<file path="config.mk">
export PLATFORM = asap7
export DESIGN_NAME = handshake_xfer_buf
export DESIGN_NICKNAME = d
export VERILOG_FILES = /design/src/rtl/handshake_xfer_buf.sv
export SDC_FILE = /design/constraint.sdc
export NUM_CORES = 1
export LEC_CHECK = 0
export BUFFER_PORTS_ARGS = -buffer_cell BUFx2_ASAP7_75t_R
export CORE_MARGIN = 1
export CORE_UTILIZATION = 50
export CORNER = BC
export DETAILED_ROUTE_END_ITERATION = 16
export PLACE_DENSITY_LB_ADDON = 0.05
export SLEW_MARGIN = 40
export SYNTH_ARGS = -nofsm -noshare
export SYNTH_HDL_FRONTEND = slang
export SYNTH_SLANG_ARGS = --single-unit
export TNS_END_PERCENT = 20
</file>
<file path="constraint.sdc">
# times in ps, capacitances in fF
create_clock -name clka -period 260 [get_ports clka]
set_clock_uncertainty 5 [all_clocks]
set_input_delay 13 -clock clka [delete_from_list [all_inputs] [get_ports clka]]
set_output_delay 13 -clock clka [all_outputs]
set_load 0.5 [all_outputs]
</file>
<file path="src/rtl/handshake_xfer_buf.sv">
// Write-side FIFO that drains each buffered word to a downstream consumer
// over a 4-phase req/ack handshake, with a synchronised asynchronous ack.
module handshake_xfer_buf #(
    parameter int DW          = 32,
    parameter int DEPTH       = 4,
    parameter int SYNC_STAGES = 2
) (
    input  logic                       clka,
    input  logic                       rst,
    input  logic                       en_i,
    input  logic [DW-1:0]              data_i,
    input  logic                       clr_i,
    input  logic                       ack_i,
    output logic                       req_o,
    output logic [DW-1:0]              data_o,
    output logic                       done_o,
    output logic [$clog2(DEPTH):0]     count_o,
    output logic                       full_o,
    output logic                       empty_o,
    output logic                       ovf_o
);

    localparam int AW = $clog2(DEPTH);
    localparam int CW = AW + 1;

    typedef enum logic [1:0] {
        ST_IDLE     = 2'd0,
        ST_REQ      = 2'd1,
        ST_WAIT_LOW = 2'd2
    } state_t;

    state_t                 state_r;
    logic [SYNC_STAGES-1:0] ack_sync_r;
    logic                   ack_s;
    logic [DW-1:0]          mem_r [DEPTH];
    logic [AW-1:0]          wr_ptr_r;
    logic [AW-1:0]          rd_ptr_r;
    logic [CW-1:0]          count_r;
    logic                   req_r;
    logic [DW-1:0]          data_r;
    logic                   done_r;
    logic                   ovf_r;
    logic                   pop_s;
    logic                   push_s;
    logic                   drop_s;

    function automatic logic [AW-1:0] next_ptr(input logic [AW-1:0] ptr);
        if (ptr == AW'(DEPTH - 1)) begin
            return {AW{1'b0}};
        end else begin
            return ptr + AW'(1);
        end
    endfunction

    assign ack_s = ack_sync_r[SYNC_STAGES-1];

    // Pop is decided on registered occupancy, so a word pushed this cycle cannot leave this cycle.
    always_comb begin
        pop_s  = 1'b0;
        push_s = 1'b0;
        drop_s = 1'b0;
        if ((state_r == ST_IDLE) && (count_r != {CW{1'b0}}) && !ack_s) begin
            pop_s = 1'b1;
        end else begin
            pop_s = 1'b0;
        end
        if (en_i && ((count_r != CW'(DEPTH)) || pop_s)) begin
            push_s = 1'b1;
        end else begin
            push_s = 1'b0;
        end
        drop_s = en_i & ~push_s;
    end

    // Acknowledge synchroniser chain.
    always_ff @(posedge clka or posedge rst) begin
        if (rst) begin
            ack_sync_r <= {SYNC_STAGES{1'b0}};
        end else begin
            ack_sync_r <= {ack_sync_r[SYNC_STAGES-2:0], ack_i};
        end
    end

    // Buffer storage; contents are don't-care while empty, so no reset.
    always_ff @(posedge clka) begin
        if (push_s) begin
            mem_r[wr_ptr_r] <= data_i;
        end
    end

    // Pointers and occupancy.
    always_ff @(posedge clka or posedge rst) begin
        if (rst) begin
            wr_ptr_r <= {AW{1'b0}};
            rd_ptr_r <= {AW{1'b0}};
            count_r  <= {CW{1'b0}};
        end else begin
            if (push_s) begin
                wr_ptr_r <= next_ptr(wr_ptr_r);
            end
            if (pop_s) begin
                rd_ptr_r <= next_ptr(rd_ptr_r);
            end
            case ({push_s, pop_s})
                2'b10:   count_r <= count_r + CW'(1);
                2'b01:   count_r <= count_r - CW'(1);
                default: count_r <= count_r;
            endcase
        end
    end

    // Sticky overflow flag; a drop outranks a clear in the same cycle.
    always_ff @(posedge clka or posedge rst) begin
        if (rst) begin
            ovf_r <= 1'b0;
        end else if (drop_s) begin
            ovf_r <= 1'b1;
        end else if (clr_i) begin
            ovf_r <= 1'b0;
        end
    end

    // Four-phase handshake controller with registered req/data/done.
    always_ff @(posedge clka or posedge rst) begin
        if (rst) begin
            state_r <= ST_IDLE;
            req_r   <= 1'b0;
            data_r  <= {DW{1'b0}};
            done_r  <= 1'b0;
        end else begin
            done_r <= 1'b0;
            case (state_r)
                ST_IDLE: begin
                    if (pop_s) begin
                        data_r  <= mem_r[rd_ptr_r];
                        req_r   <= 1'b1;
                        state_r <= ST_REQ;
                    end
                end
                ST_REQ: begin
                    if (ack_s) begin
                        req_r   <= 1'b0;
                        state_r <= ST_WAIT_LOW;
                    end
                end
                ST_WAIT_LOW: begin
                    if (!ack_s) begin
                        done_r  <= 1'b1;
                        state_r <= ST_IDLE;
                    end
                end
                default: begin
                    req_r   <= 1'b0;
                    state_r <= ST_IDLE;
                end
            endcase
        end
    end

    assign req_o   = req_r;
    assign data_o  = data_r;
    assign done_o  = done_r;
    assign count_o = count_r;
    assign ovf_o   = ovf_r;
    assign full_o  = (count_r == CW'(DEPTH));
    assign empty_o = (count_r == {CW{1'b0}});

endmodule

</file>
== Word level (Yosys, flattened, before mapping) ==
Memory sizes are Yosys's and may differ from the RTL's. A register that Yosys moved wholly into a read port is not among the register bits.
Cells that the tools add are included.
Word-level totals
  register bits after elaboration: 14
  memory bits (writable): 128
  input port bits: 37
  logic and storage cells: 58
  memories kept: 1
Operators by class
  add/sub/neg operators: 4
  equal/unequal tests: 11
  multiplexer cells: 18
  bitwise operators: 3
  reduce and logical (&&, ||, !) cells: 13
Memories
  mem_r: words 4, width 32, rd ports 1, clocked after memory_dff 1, wr ports 1, RTL line 35  | logic [DW-1:0] mem_r [DEPTH];
Operators with widths (count)
  two-way mux 1 bit: 10
  two-way mux 2 bit: 5
  equality test 2 bit, second input constant: 4
  inequality test 2 bit, second input constant: 3
  case mux 2 bit (3 select lines): 1
  case mux 3 bit (2 select lines): 1
  AND reduction 3 bit: 2
  adder 2 x 1 -> 2 bit, second input constant: 2
  equality test 2 x 1 -> 1 bit, second input constant: 2
  nonzero test 2 bit: 2
  adder 3 x 1 -> 3 bit, second input constant: 1
  equality test 3 bit, second input constant: 1
  logical AND 1 bit: 3
  logical NOT 3 bit: 1
  inequality test 3 bit, second input constant: 1
  case mux 1 bit (3 select lines): 1
  nonzero test 3 bit: 1
  subtractor 3 x 1 -> 3 bit, second input constant: 1
  logical NOT 2 bit: 1
  NOT 1 bit: 2
  AND reduction 2 bit: 1
  AND 1 bit: 1
  logical NOT 1 bit: 1
  logical OR 1 bit: 1

== Logic depth before layout (Yosys ltp) ==
Gate-level depths: netlist of the first run.
  word-level depth: 10
  gate-level depth with buffers: 7
  mapped depth without buffers: 4

== Least setup slack after synthesis of the first run ==
No wires, ideal clock.
  path type: register to register
  from: reg ack_sync_r[1]
  to: mem mem_r[3][10]
  data arrival time: 176.2 ps
  data required time: 240.0 ps
  slack: 63.8 ps
  cell stages (with the launch flop): 7
  path buffers: 2
  cells stage by stage: DFFASRHQNx1 -> AND3x2 -> OA31x2 -> BUFx12f -> AND2x4 -> BUFx6f -> AO21x2
Between the ends
  word-level cells in the longest chain between the ends: 8
Ends and longest elaborated chain
  from (decl): RTL line 33  | logic [SYNC_STAGES-1:0] ack_sync_r;
  from (signal assigned): RTL line 78  | ack_sync_r <= {SYNC_STAGES{1'b0}};
  from (signal assigned): RTL line 80  | ack_sync_r <= {ack_sync_r[SYNC_STAGES-2:0], ack_i};
  logical NOT 1 bit
  logical AND 1 bit: RTL line 62  | if ((state_r == ST_IDLE) && (count_r != {CW{1'b0}}) && !ack_s) begin
  two-way mux 1 bit: RTL line 62
  logical OR 1 bit: RTL line 67  | if (en_i && ((count_r != CW'(DEPTH)) || pop_s)) begin
  logical AND 1 bit: RTL line 67
  two-way mux 1 bit: RTL line 67
  two-way mux 1 bit: RTL line 86  | if (push_s) begin
  two-way mux 1 bit (not written as such): RTL line 87  | mem_r[wr_ptr_r] <= data_i;
  to (decl): RTL line 35
No other way between the ends.

== Final worst setup path of the first run ==
  from: reg ack_sync_r[1]
  to: mem mem_r[1][16]
Same word-level chain as after synthesis.

==> flow_summary.json, run 1 <==
{
  "clock-root-buffer": "BUFx4",
  "dpl.cell_count": 1069,
  "synthTopCellsByArea": "DFFHQNx1 32%, DFFASRHQNx1 15%, OA211x2 6.4%",
  "hpwl_mm": 1.423,
  "route.detailed.drc": 0,
  "m3_usage": 0.2119,
  "hp-class": "in -> reg",
  "io_buffers": 76,
  "placed_area_sq_um": 122.8,
  "pin_count": 77,
  "synthesis.area_sq_um": 115.8,
  "stdcell_count": 1274,
  "grt_setup_unrepaired": "no",
  "yosys.area.top_type": "DFFHQNx1",
  "critPathMaxFanout": 41,
  "synth_area_per_cell_sq_um": 0.1323,
  "timing_max_transition_violations_final": 0,
  "netlist_instances": 875,
  "ys_ff_latch": 174,
  "gp_routability_congestion": 0.5685,
  "core_sq_um": 229.4,
  "worstMarginPinSlew_ps": 110.2,
  "syn2layout_area_growth_pct": 22.24,
  "ys_types": 29,
  "yosysWarnings": 1,
  "cts_buffers": 17,
  "yosysTopAreaCellShare": 0.3224,
  "crit_chain": "AND3x2 -> OA31x2 -> BUFx6f -> AND3x1 -> AO21x1",
  "via_per_inst": 6.719,
  "grt_use_m2": 0.2298,
  "wl_mm": 2.430,
  "cts_resized": 0,
  "slew_headroom": 0.6557,
  "cts_tree": "built",
  "leakage_nw": 78.38,
  "cp.required_ps": 307,
  "htreeDepth": 4,
  "hold_violations": 0,
  "min_period_ps": 221.6,
  "critPathLaunchType": "register",
  "end_kind": "register",
  "cap_viol_max_count": 0,
  "grt_first_pass_wirelength_mm": 3.906,
  "synth_seq_area_share": 0.4730,
  "fmaxAchievable_mhz": 4512,
  "avgRoutedWirePerCell_um": 1.907,
  "clk_latency_ps": 62,
  "clock_sinks": 174,
  "num_antenna_cells": 0,
  "path_class": "reg -> reg",
  "crit_family": "simple AND/OR/NAND/NOR gates",
  "crit_slowest_cell": "DFFASRHQNx1",
  "die_x_um": 17.22,
  "drive_gt1_frac": 0.4053,
  "cp.arrival_ps": 269,
  "fp.dieH_um": 17.22,
  "setup_viol": 0,
  "detail-route-antenna-nets": 0,
  "finalSetupTns_ps": 0,
  "status": "completed",
  "rows": 56,
  "grt.busiest_layer": "M2",
  "firstDrtPassIters": 4,
  "min_period_over_period": 0.8523,
  "dieArea_sq_um": 296.4,
  "design_area_sq_um": 141.5,
  "vias": 8560,
  "critPathBufInv": 1,
  "grt_pass1_vias": 8120,
  "crit_path_max_incr_delay_ps": 44,
  "first_iter_violations": 169,
  "ir_drop_mv": 12.98,
  "initial_core_util": 0.5046,
  "track_usage": 0.1008,
  "path_clk_slew_ps": 13,
  "grt.overflow.total": 0,
  "grt_use_m4": 0.02405,
  "fin_nets": 1186,
  "grt_max_degree": 42,
  "clockBufferDepth": 2,
  "p_per_area_nw_per_um2": 40870
}
-- cell usage in the layout, fill, tap and decap left out, types with 3 or more instances in the layout --
| cell | synthesis | layout |
|---|---|---|
| DFFASRHQNx1 | 46 | 46 |
| AND2x2 | 5 | 5 |
| AND3x1 | 72 | 72 |
| AO21x1 | 82 | 82 |
| BUFx2 | 40 | 250 |
| NAND2x1 | 67 | 67 |
| DFFHQNx1 | 128 | 128 |
| XNOR2x2 | 6 | 6 |
| OR3x1 | 34 | 34 |
| AO21x2 | 48 | 48 |
| OA211x2 | 64 | 64 |
| OA21x2 | 32 | 32 |
| INVx3 | 0 | 4 |
| TIEHIx1 | 1 | 46 |
| CKINVDCx5p33 | 0 | 3 |
| INVx1 | 141 | 141 |
| BUFx10 | 0 | 16 |
| NOR2x1 | 37 | 37 |
| BUFx3 | 4 | 19 |
| BUFx6f | 20 | 8 |
| AOI21x1 | 32 | 32 |
-- per-stage QoR --
| stage | setup slack, ps | util | hold WS, ps | power, W |
|---|---|---|---|---|
| after floorplan | 63.76 | - | -1.972 | 0.004400 |
| after global placement | 46.14 | 0.5353 | 9.455 | 0.004684 |
| after detailed placement | 43.66 | 0.5353 | 9.915 | 0.004711 |
| after CTS | 46.40 | 0.6165 | 0.1678 | 0.005793 |
| after global routing | 38.89 | 0.6169 | 0.4830 | 0.005976 |
| final | 38.39 | 0.6169 | 2.975 | 0.005784 |
-- state kept, by name, summed over array words and instances, names as in the netlist --
register	count
data_o	32
ovf_o	1
ack_sync_r	2
done_o	1
req_o	1
rd_ptr_r	2
state_r	2
wr_ptr_r	2
mem_r	128
count_o	3
-- area by class of cell --
type                            instances  area [sq um]
Clock inverter                         12         1.779
Timing Repair Buffer                  276         20.98
Multi-Input combinational cell        493         48.25
Tap cell                              112         3.266
Clock buffer                           20         4.316
Fill cell                            1209         87.90
Tie cell                               46         2.012
Sequential cell                       174         54.76
Inverter                              141         6.167
-- worst reg2reg max path: stages (launching register included) --
cell	delay, ps
DFFASRHQNx1	44
AND3x2	29
OA31x2	42
BUFx6f	32
AND3x1	48
AO21x1	12
-- what timing repair did --
item                                   4_1_cts  5_1_grt
hold buffers                               172        1
setup buffers                                0        0
endpoints found under the hold margin      146        1
setup endpoints to repair                    0        0
-- cell families after synthesis --
group | after synthesis | synth area share
other cells | 1 | 0.0003778
compound gates | 262 | 0.2352
flops | 174 | 0.4730
simple gates | 225 | 0.1732
buf+inv | 207 | 0.1099
xor+xnor | 6 | 0.008311
-- Yosys cell counts, drive strengths merged --
cell and instances:
INV 141, OR2 2, OR4 2, TIEHI 1, AOI21 32, BUF 66, OA211 64, AO32 1
AO21 130, OA21 32, OA31 2, NAND2 69, AND3 73, XNOR2 6, NAND3 2, OR3 34
AND2 6, AO221 1, DFFASRHQN 46, NOR2 37, DFFHQN 128
-- per-layer routing --
metal | up-vias | wire, um
M5 | 0 | 51
M6 | 0 | 0
M1 | 3375 | -
M7 | - | 0
M2 | 4656 | 944
M3 | 459 | 1218
M4 | 70 | 215
-- final timing paths --
| path | start | end | slack (ps) | depth (start not counted) |
|---|---|---|---|---|
| min | data_i[20] | mem_r[3][20] | 3 | 5 |
| max in group asynchronous | rst | data_o[0] | 223 | 6 |
| max | ack_sync_r[1] | mem_r[1][16] | 38 | 5 |
| min reg2reg | ack_sync_r[0] | ack_sync_r[1] | 28 | 1 |
| min in group asynchronous | rst | done_o | 5 | 6 |
| max reg2reg | ack_sync_r[1] | mem_r[1][16] | 38 | 5 |
-- report_power, final --
part | total [W] | leakage (nW) | internal (W) | switching (W)
combinational | 0.00265 | 47.8 | 0.00143 | 0.00122
clock | 0.000930 | 5.07 | 0.000503 | 0.000428
sequential | 0.00221 | 25.5 | 0.00190 | 0.000306
total | 0.00578 | 78.4 | 0.00383 | 0.00195
(Power assumes the default switching activity.)
==> inputs of run 2 (changes only) <==
--- a/config.mk
+++ b/config.mk
@@ -9,6 +9,7 @@
 export CORE_MARGIN = 1
 export CORE_UTILIZATION = 50
 export CORNER = BC
+export CTS_BUF_LIST = BUFx2_ASAP7_75t_R BUFx4_ASAP7_75t_R BUFx8_ASAP7_75t_R
 export DETAILED_ROUTE_END_ITERATION = 16
 export PLACE_DENSITY_LB_ADDON = 0.05
 export SLEW_MARGIN = 40
==> run 2 against run 1 <==
Net effect:
- combinational power hardly changed
- largest cell class unchanged
- fmax grew 0.46%
- register-to-register slack barely moved
==> flow_summary.json, run 2 (same netlist as run 1, synthesis figures left out) <==
{
  "status": "completed",
  "clock_sinks": 174,
  "worstHoldStart": "data_i[0]",
  "vias": 8373,
  "cts_buffers": 17,
  "seqCellArea_sq_um": 54.76,
  "leakage_nw": 76.05,
  "grt_max_degree": 42,
  "r2r-start": "ack_sync_r[1]",
  "clock-root-buffer": "BUFx4",
  "cp.required_ps": 304,
  "fin_nets": 1165,
  "layout_commonest_cell": "BUFx2",
  "r2r_end": "mem_r[1][16]",
  "clk_latency_ps": 59,
  "drive_gt1_frac": 0.3944,
  "crit_start": "ack_sync_r[1]",
  "reg2reg_depth": 5,
  "placed_area_sq_um": 122.8,
  "critPathMaxFanout": 41,
  "crit_chain": "AND3x2 -> OA31x2 -> BUFx6f -> AND3x1 -> AO21x1",
  "p_sw_w": 0.001935,
  "design_area_sq_um": 138.8,
  "dieArea_sq_um": 296.4,
  "firstDrtPassIters": 4,
  "num_antenna_cells": 0,
  "htreeDepth": 4,
  "ir_drop_mv": 12.80,
  "num-fill-cells": 1226,
  "r2r_slack_ps": 39,
  "multi_input_area_sq_um": 48.25,
  "worstMarginPinSlew_ps": 106.4,
  "hold_ws_ps": 2.579,
  "first_iter_violations": 162,
  "cp.arrival_ps": 265,
  "fmaxAchievable_mhz": 4533,
  "avgRoutedWirePerCell_um": 1.905,
  "mostFrequentLayoutCells": "229 x BUFx2, 141 x INVx1, 128 x DFFHQNx1, 82 x AO21x1, 72 x AND3x1",
  "hold_violations": 0,
  "crit_slowest_cell": "DFFASRHQNx1",
  "pin_count": 77,
  "path_clk_slew_ps": 15,
  "p_comb_frac": 0.472,
  "setup_viol": 0,
  "track_usage": 0.09879,
  "dpl.cell_count": 1069,
  "regMostFlops": "mem_r",
  "intPower_w": 0.003650,
  "utilization": 0.6051,
  "detail-route-antenna-nets": 0,
  "via_per_inst": 6.682,
  "p_seq_frac": 0.395,
  "initial_core_util": 0.5046,
  "finalSetupTns_ps": 0,
  "route.detailed.drc": 0,
  "clock_power_share": 0.133,
  "timing_max_transition_violations_final": 0,
  "end_kind": "register",
  "largest_reg_flops": 128,
  "hold_end": "mem_r[0][0]",
  "switching_share": 0.3465,
  "grt_first_pass_wirelength_mm": 3.833,
  "wl_mm": 2.387,
  "gp_routability_congestion": 0.5685,
  "post-cts-setup-buffer-count": 0,
  "grt_pass1_vias": 7999,
  "syn2layout_area_growth_pct": 19.91,
  "rows": 56,
  "min_period_ps": 220.6,
  "crit_path_max_incr_delay_ps": 44,
  "p_per_area_nw_per_um2": 40230,
  "critPathLaunchType": "register",
  "grt_setup_unrepaired": "no",
  "path_class": "reg -> reg",
  "hpwl_mm": 1.423,
  "min_period_over_period": 0.8484,
  "core_sq_um": 229.4,
  "cap_viol_max_count": 0,
  "fp.dieH_um": 17.22,
  "cts_tree": "built",
  "hp-class": "in -> reg",
  "slew_headroom": 0.6675,
  "die_x_um": 17.22,
  "min_path_cells": 5,
  "clockBufferDepth": 2,
  "grt.overflow.total": 0,
  "io_buffers": 76,
  "stdcell_count": 1253
}
[run 2: timing repair]
action | CTS | global route
hold buffers | 146 | 6
endpoints found under the hold margin | 146 | 6
resized for setup | 0 | 0
[run 2: layout make-up]
class	count	share of cell area
Multi-Input combinational cell	493	0.3475
Inverter	141	0.04442
Clock inverter	14	0.01407
Timing Repair Buffer	255	0.1401
Tie cell	46	0.01449
Sequential cell	174	0.3945
Tap cell	112	0.02352
Clock buffer	18	0.02142
[run 2: worst max-delay path, delay by kind of cell, from the launching register on]
kind,cells,cell delay [ps]
and+or+nand+nor,2,55
DFF,1,44
AOI/OAI and AO/OA,2,54
buffers and inverters,1,28
[run 2: worst max-delay path by stage]
stage / endpoint / cells after the start / slack (ps)
3_3_place_gp: mem_r[2][30] / 5 / 46
3_5_place_dp: mem_r[1][30] / 5 / 44
4_1_cts: mem_r[1][30] / 5 / 46
2_1_floorplan: mem_r[3][10] / 6 / 64
6_report: mem_r[1][16] / 5 / 39
5_1_grt: mem_r[1][1] / 5 / 38
[run 2: layer usage]
metal / vias up / wire length (um) / GRT usage
M4: 62 / 200 / 0.02667
M2: 4557 / 956 / 0.2291
M7: - / 0 / 0
M3: 421 / 1185 / 0.2055
M5: 0 / 44 / 0.01948
M1: 3333 / - / -
M6: 0 / 0 / 0
[run 2: per-stage QoR]
stage | setup WS, ps | power (W)
after floorplan | 63.76 | 0.004400
after global placement | 46.14 | 0.004684
after detailed placement | 43.66 | 0.004711
after CTS | 46.04 | 0.005596
after global routing | 38.00 | 0.005777
final | 39.41 | 0.005585
[run 2: power groups by stage]
stage	Clock (W)	Combinational, W	Sequential, W
after floorplan	0	0.00219	0.00221
after global placement	0	0.00245	0.00224
after detailed placement	0	0.00247	0.00224
after CTS	0.000751	0.00264	0.00221
after global routing	0.000778	0.00277	0.00223
final	0.000745	0.00264	0.00220
==> inputs of run 3 (changes only) <==
--- a/config.mk
+++ b/config.mk
@@ -5,6 +5,7 @@
 export SDC_FILE = /design/constraint.sdc
 export NUM_CORES = 1
 export LEC_CHECK = 0
+export ABC_AREA = 1
 export BUFFER_PORTS_ARGS = -buffer_cell BUFx2_ASAP7_75t_R
 export CORE_MARGIN = 1
 export CORE_UTILIZATION = 50
==> constraint.sdc (replaced) <==
# times in ps, capacitances in fF
create_clock -name clka -period 210 [get_ports clka]
set_clock_uncertainty 5 [all_clocks]
set_input_delay 10.5 -clock clka [delete_from_list [all_inputs] [get_ports clka]]
set_output_delay 10.5 -clock clka [all_outputs]
set_load 0.5 [all_outputs]
==> run 3 against run 2 <==
Net effect:
- the flow now finishes with violations (setup timing)
- worst hold slack got worse by 1.8 ps
- sequential share of layout area increased by 1.3 points
- highest routed layer unchanged
- combinational power increased by 8.0%
- wire length decreased by 13%
- first-iteration DRC count decreased by 29%
- worst setup slack got worse by 39 ps
- critical endpoint is now mem_r[1][21]
- global-route usage decreased by 0.69 points
==> flow_summary.json, run 3 <==
{
  "synth_area_per_cell_sq_um": 0.1441,
  "yosys.area.top_type": "DFFHQNx1",
  "drive_gt1_frac": 0.3474,
  "leakage_nw": 72.64,
  "path_class": "reg -> reg",
  "hp-class": "in -> async",
  "timing_max_transition_violations_final": 0,
  "vias": 7541,
  "end_kind": "register",
  "crit_family": "simple AND/OR/NAND/NOR gates",
  "wl_mm": 2.078,
  "ys_types": 24,
  "crit_chain": "NAND2x2 -> NOR2x2 -> AOI21x1 -> NAND2x2 -> BUFx10 -> NAND2x1 -> OA21x2 -> BUFx2",
  "ys_ff_latch": 174,
  "synth_flop_cell": "DFFHQNx1",
  "synth_seq_area_share": 0.4953,
  "synth_commonest_cells": "161 x AO21x1, 136 x NAND2x1, 128 x DFFHQNx1",
  "detail-route-antenna-nets": 0,
  "critPathBufInv": 2,
  "slew_headroom": 0.6588,
  "yosysTopAreaCellShare": 0.3376,
  "cts_tree": "built",
  "crit_slowest_cell": "DFFASRHQNx1",
  "crit_path_max_incr_delay_ps": 50,
  "core_sq_um": 215.7,
  "power_w": 0.006585,
  "fmaxAchievable_mhz": 4761,
  "gp_routability_congestion": 0.5277,
  "layout_commonest_cell": "BUFx2",
  "yosysWarnings": 1,
  "cp.arrival_ps": 257,
  "die_x_um": 16.87,
  "min_period_ps": 210.0,
  "avgRoutedWirePerCell_um": 1.807,
  "synth_comb_area_leader": "compound AO/OA/AOI/OAI gates",
  "num-fill-cells": 1154,
  "largest_reg_flops": 128,
  "htreeDepth": 4,
  "grt_max_degree": 67,
  "violations": "setup timing",
  "m4RoutedLength_um": 140,
  "clk_latency_ps": 63,
  "path_clk_slew_ps": 16,
  "dieArea_sq_um": 284.6,
  "syn2layout_area_growth_pct": 21.69,
  "synth_xor_area_frac": 0.008704,
  "io_buffers": 76,
  "cp.required_ps": 257,
  "regMostFlops": "mem_r",
  "firstDrtPassIters": 3,
  "setup_viol": 1,
  "synthTopCellsByArea": "DFFHQNx1 34%, DFFASRHQNx1 16%, AO21x1 13%",
  "worstMarginPinSlew_ps": 109.2,
  "num_antenna_cells": 0,
  "netlist_instances": 767,
  "min_period_over_period": 1.000,
  "post-cts-setup-buffer-count": 0,
  "fin_nets": 1066,
  "grt_setup_unrepaired": "yes",
  "route.m3.wl_mm": 1.070,
  "rows": 54,
  "grt.overflow.total": 0,
  "ir_drop_mv": 13.48,
  "finalSetupTns_ps": -0.01948,
  "cts_buffers": 17,
  "critPathLaunchType": "register",
  "clock-root-buffer": "BUFx4",
  "route.detailed.drc": 0,
  "synth_simple_gate_area_share": 0.1283,
  "synthAdderAreaFrac": 0,
  "critPathMaxFanout": 28,
  "clockBufferDepth": 2,
  "pin_count": 77,
  "synthesis.area_sq_um": 110.6,
  "setup_ws_ps": -0.01948,
  "synth_compound_area_frac": 0.2972,
  "crit_top_cell": "NAND2x2",
  "grt_first_pass_wirelength_mm": 3.429,
  "mostFrequentLayoutCells": "218 x BUFx2, 161 x AO21x1, 136 x NAND2x1, 128 x DFFHQNx1, 100 x OAI21x1",
  "track_usage": 0.09188,
  "synth.most_common_cell": "AO21x1",
  "clock_sinks": 174,
  "grt_pass1_vias": 7301,
  "hpwl_mm": 1.360,
  "first_iter_violations": 115,
  "initial_core_util": 0.5125,
  "p_per_area_nw_per_um2": 48940,
  "ys_async_sr_fraction": 0.2644,
  "route.layer.m2.wl_um": 824,
  "fp.dieH_um": 16.87,
  "hold_violations": 0,
  "via_per_inst": 6.557,
  "status": "complete, but fails checks",
  "cap_viol_max_count": 0
}
==> run 3: metal layers <==
layer | global-route usage | share of wire | up-vias
M4 | 0.02452 | 0.067 | 55
M5 | 0.02052 | 0.021 | 0
M2 | 0.2061 | 0.40 | 4158
M3 | 0.1949 | 0.51 | 298
M6 | 0 | 0 | 0
M1 | - | - | 3030
M7 | 0 | 0 | -
==> run 3: repair_timing <==
action,CTS,global route
gates cloned,0,0
hold buffers,124,15
endpoints found under the setup margin,2,70
resized for setup,1,6
endpoints found under the hold margin,178,41
pin swaps,1,2
==> run 3: final cells by class <==
class / count / area [sq um] / area share
timing repair buffer: 250 / 19.70 / 0.1464
clock buffer: 24 / 3.820 / 0.02839
tie: 46 / 2.012 / 0.01495
tap: 108 / 3.149 / 0.02341
inverter: 49 / 2.158 / 0.01604
multi-input combinational: 491 / 48.25 / 0.3586
sequential: 174 / 54.76 / 0.4070
clock inverter: 8 / 0.6998 / 0.005202
==> run 3: tightest hold or removal path, stage by stage <==
cell	delay, ps
BUFx2	10
BUFx2	12
BUFx2	12
INVx1	5
BUFx3	45
==> run 3: final timing paths <==
path                               start            end  slack (ps)  cells past startpoint
setup / recovery              count_o[0]   mem_r[1][21]       -0.02                      8
hold / removal                       rst     data_o[20]         0.8                      5
setup reg to reg              count_o[0]   mem_r[1][21]       -0.02                      8
hold reg to reg            ack_sync_r[0]  ack_sync_r[1]          27                      1
max in group asynchronous            rst     data_o[26]         170                      5
min in group clka             data_i[26]   mem_r[0][26]           2                      6
==> run 3: where the power goes <==
part,total (W),internal (W),switching (W)
clock,0.000944,0.000484,0.000460
sequential,0.00279,0.00233,0.000464
combinational,0.00285,0.00148,0.00137
==> run 3: metrics by stage <==
step                hold WS, ps    util  setup slack (ps)  instances  cell area, sq um
floorplan                -4.472       -            -8.794        812             112.5
global placement          6.554  0.5536             3.717        979             119.4
finish                   0.7894  0.6237          -0.01948       1150             134.5
detailed placement        6.732  0.5536            0.8943        979             119.4
global route             0.1372  0.6237            -6.940       1150             134.5
CTS                      0.3216  0.6167             2.975       1135             133.0
==> run 3: kinds of logic (layout without fill, tap and decap cells) <==
kind of cell | Yosys count | in the layout
AO/OA/AOI/OAI | 330 | 330
flip-flops | 174 | 174
AND/OR/NAND/NOR | 155 | 155
buffers and inverters | 101 | 331
XOR/XNOR | 6 | 6
other | 1 | 46
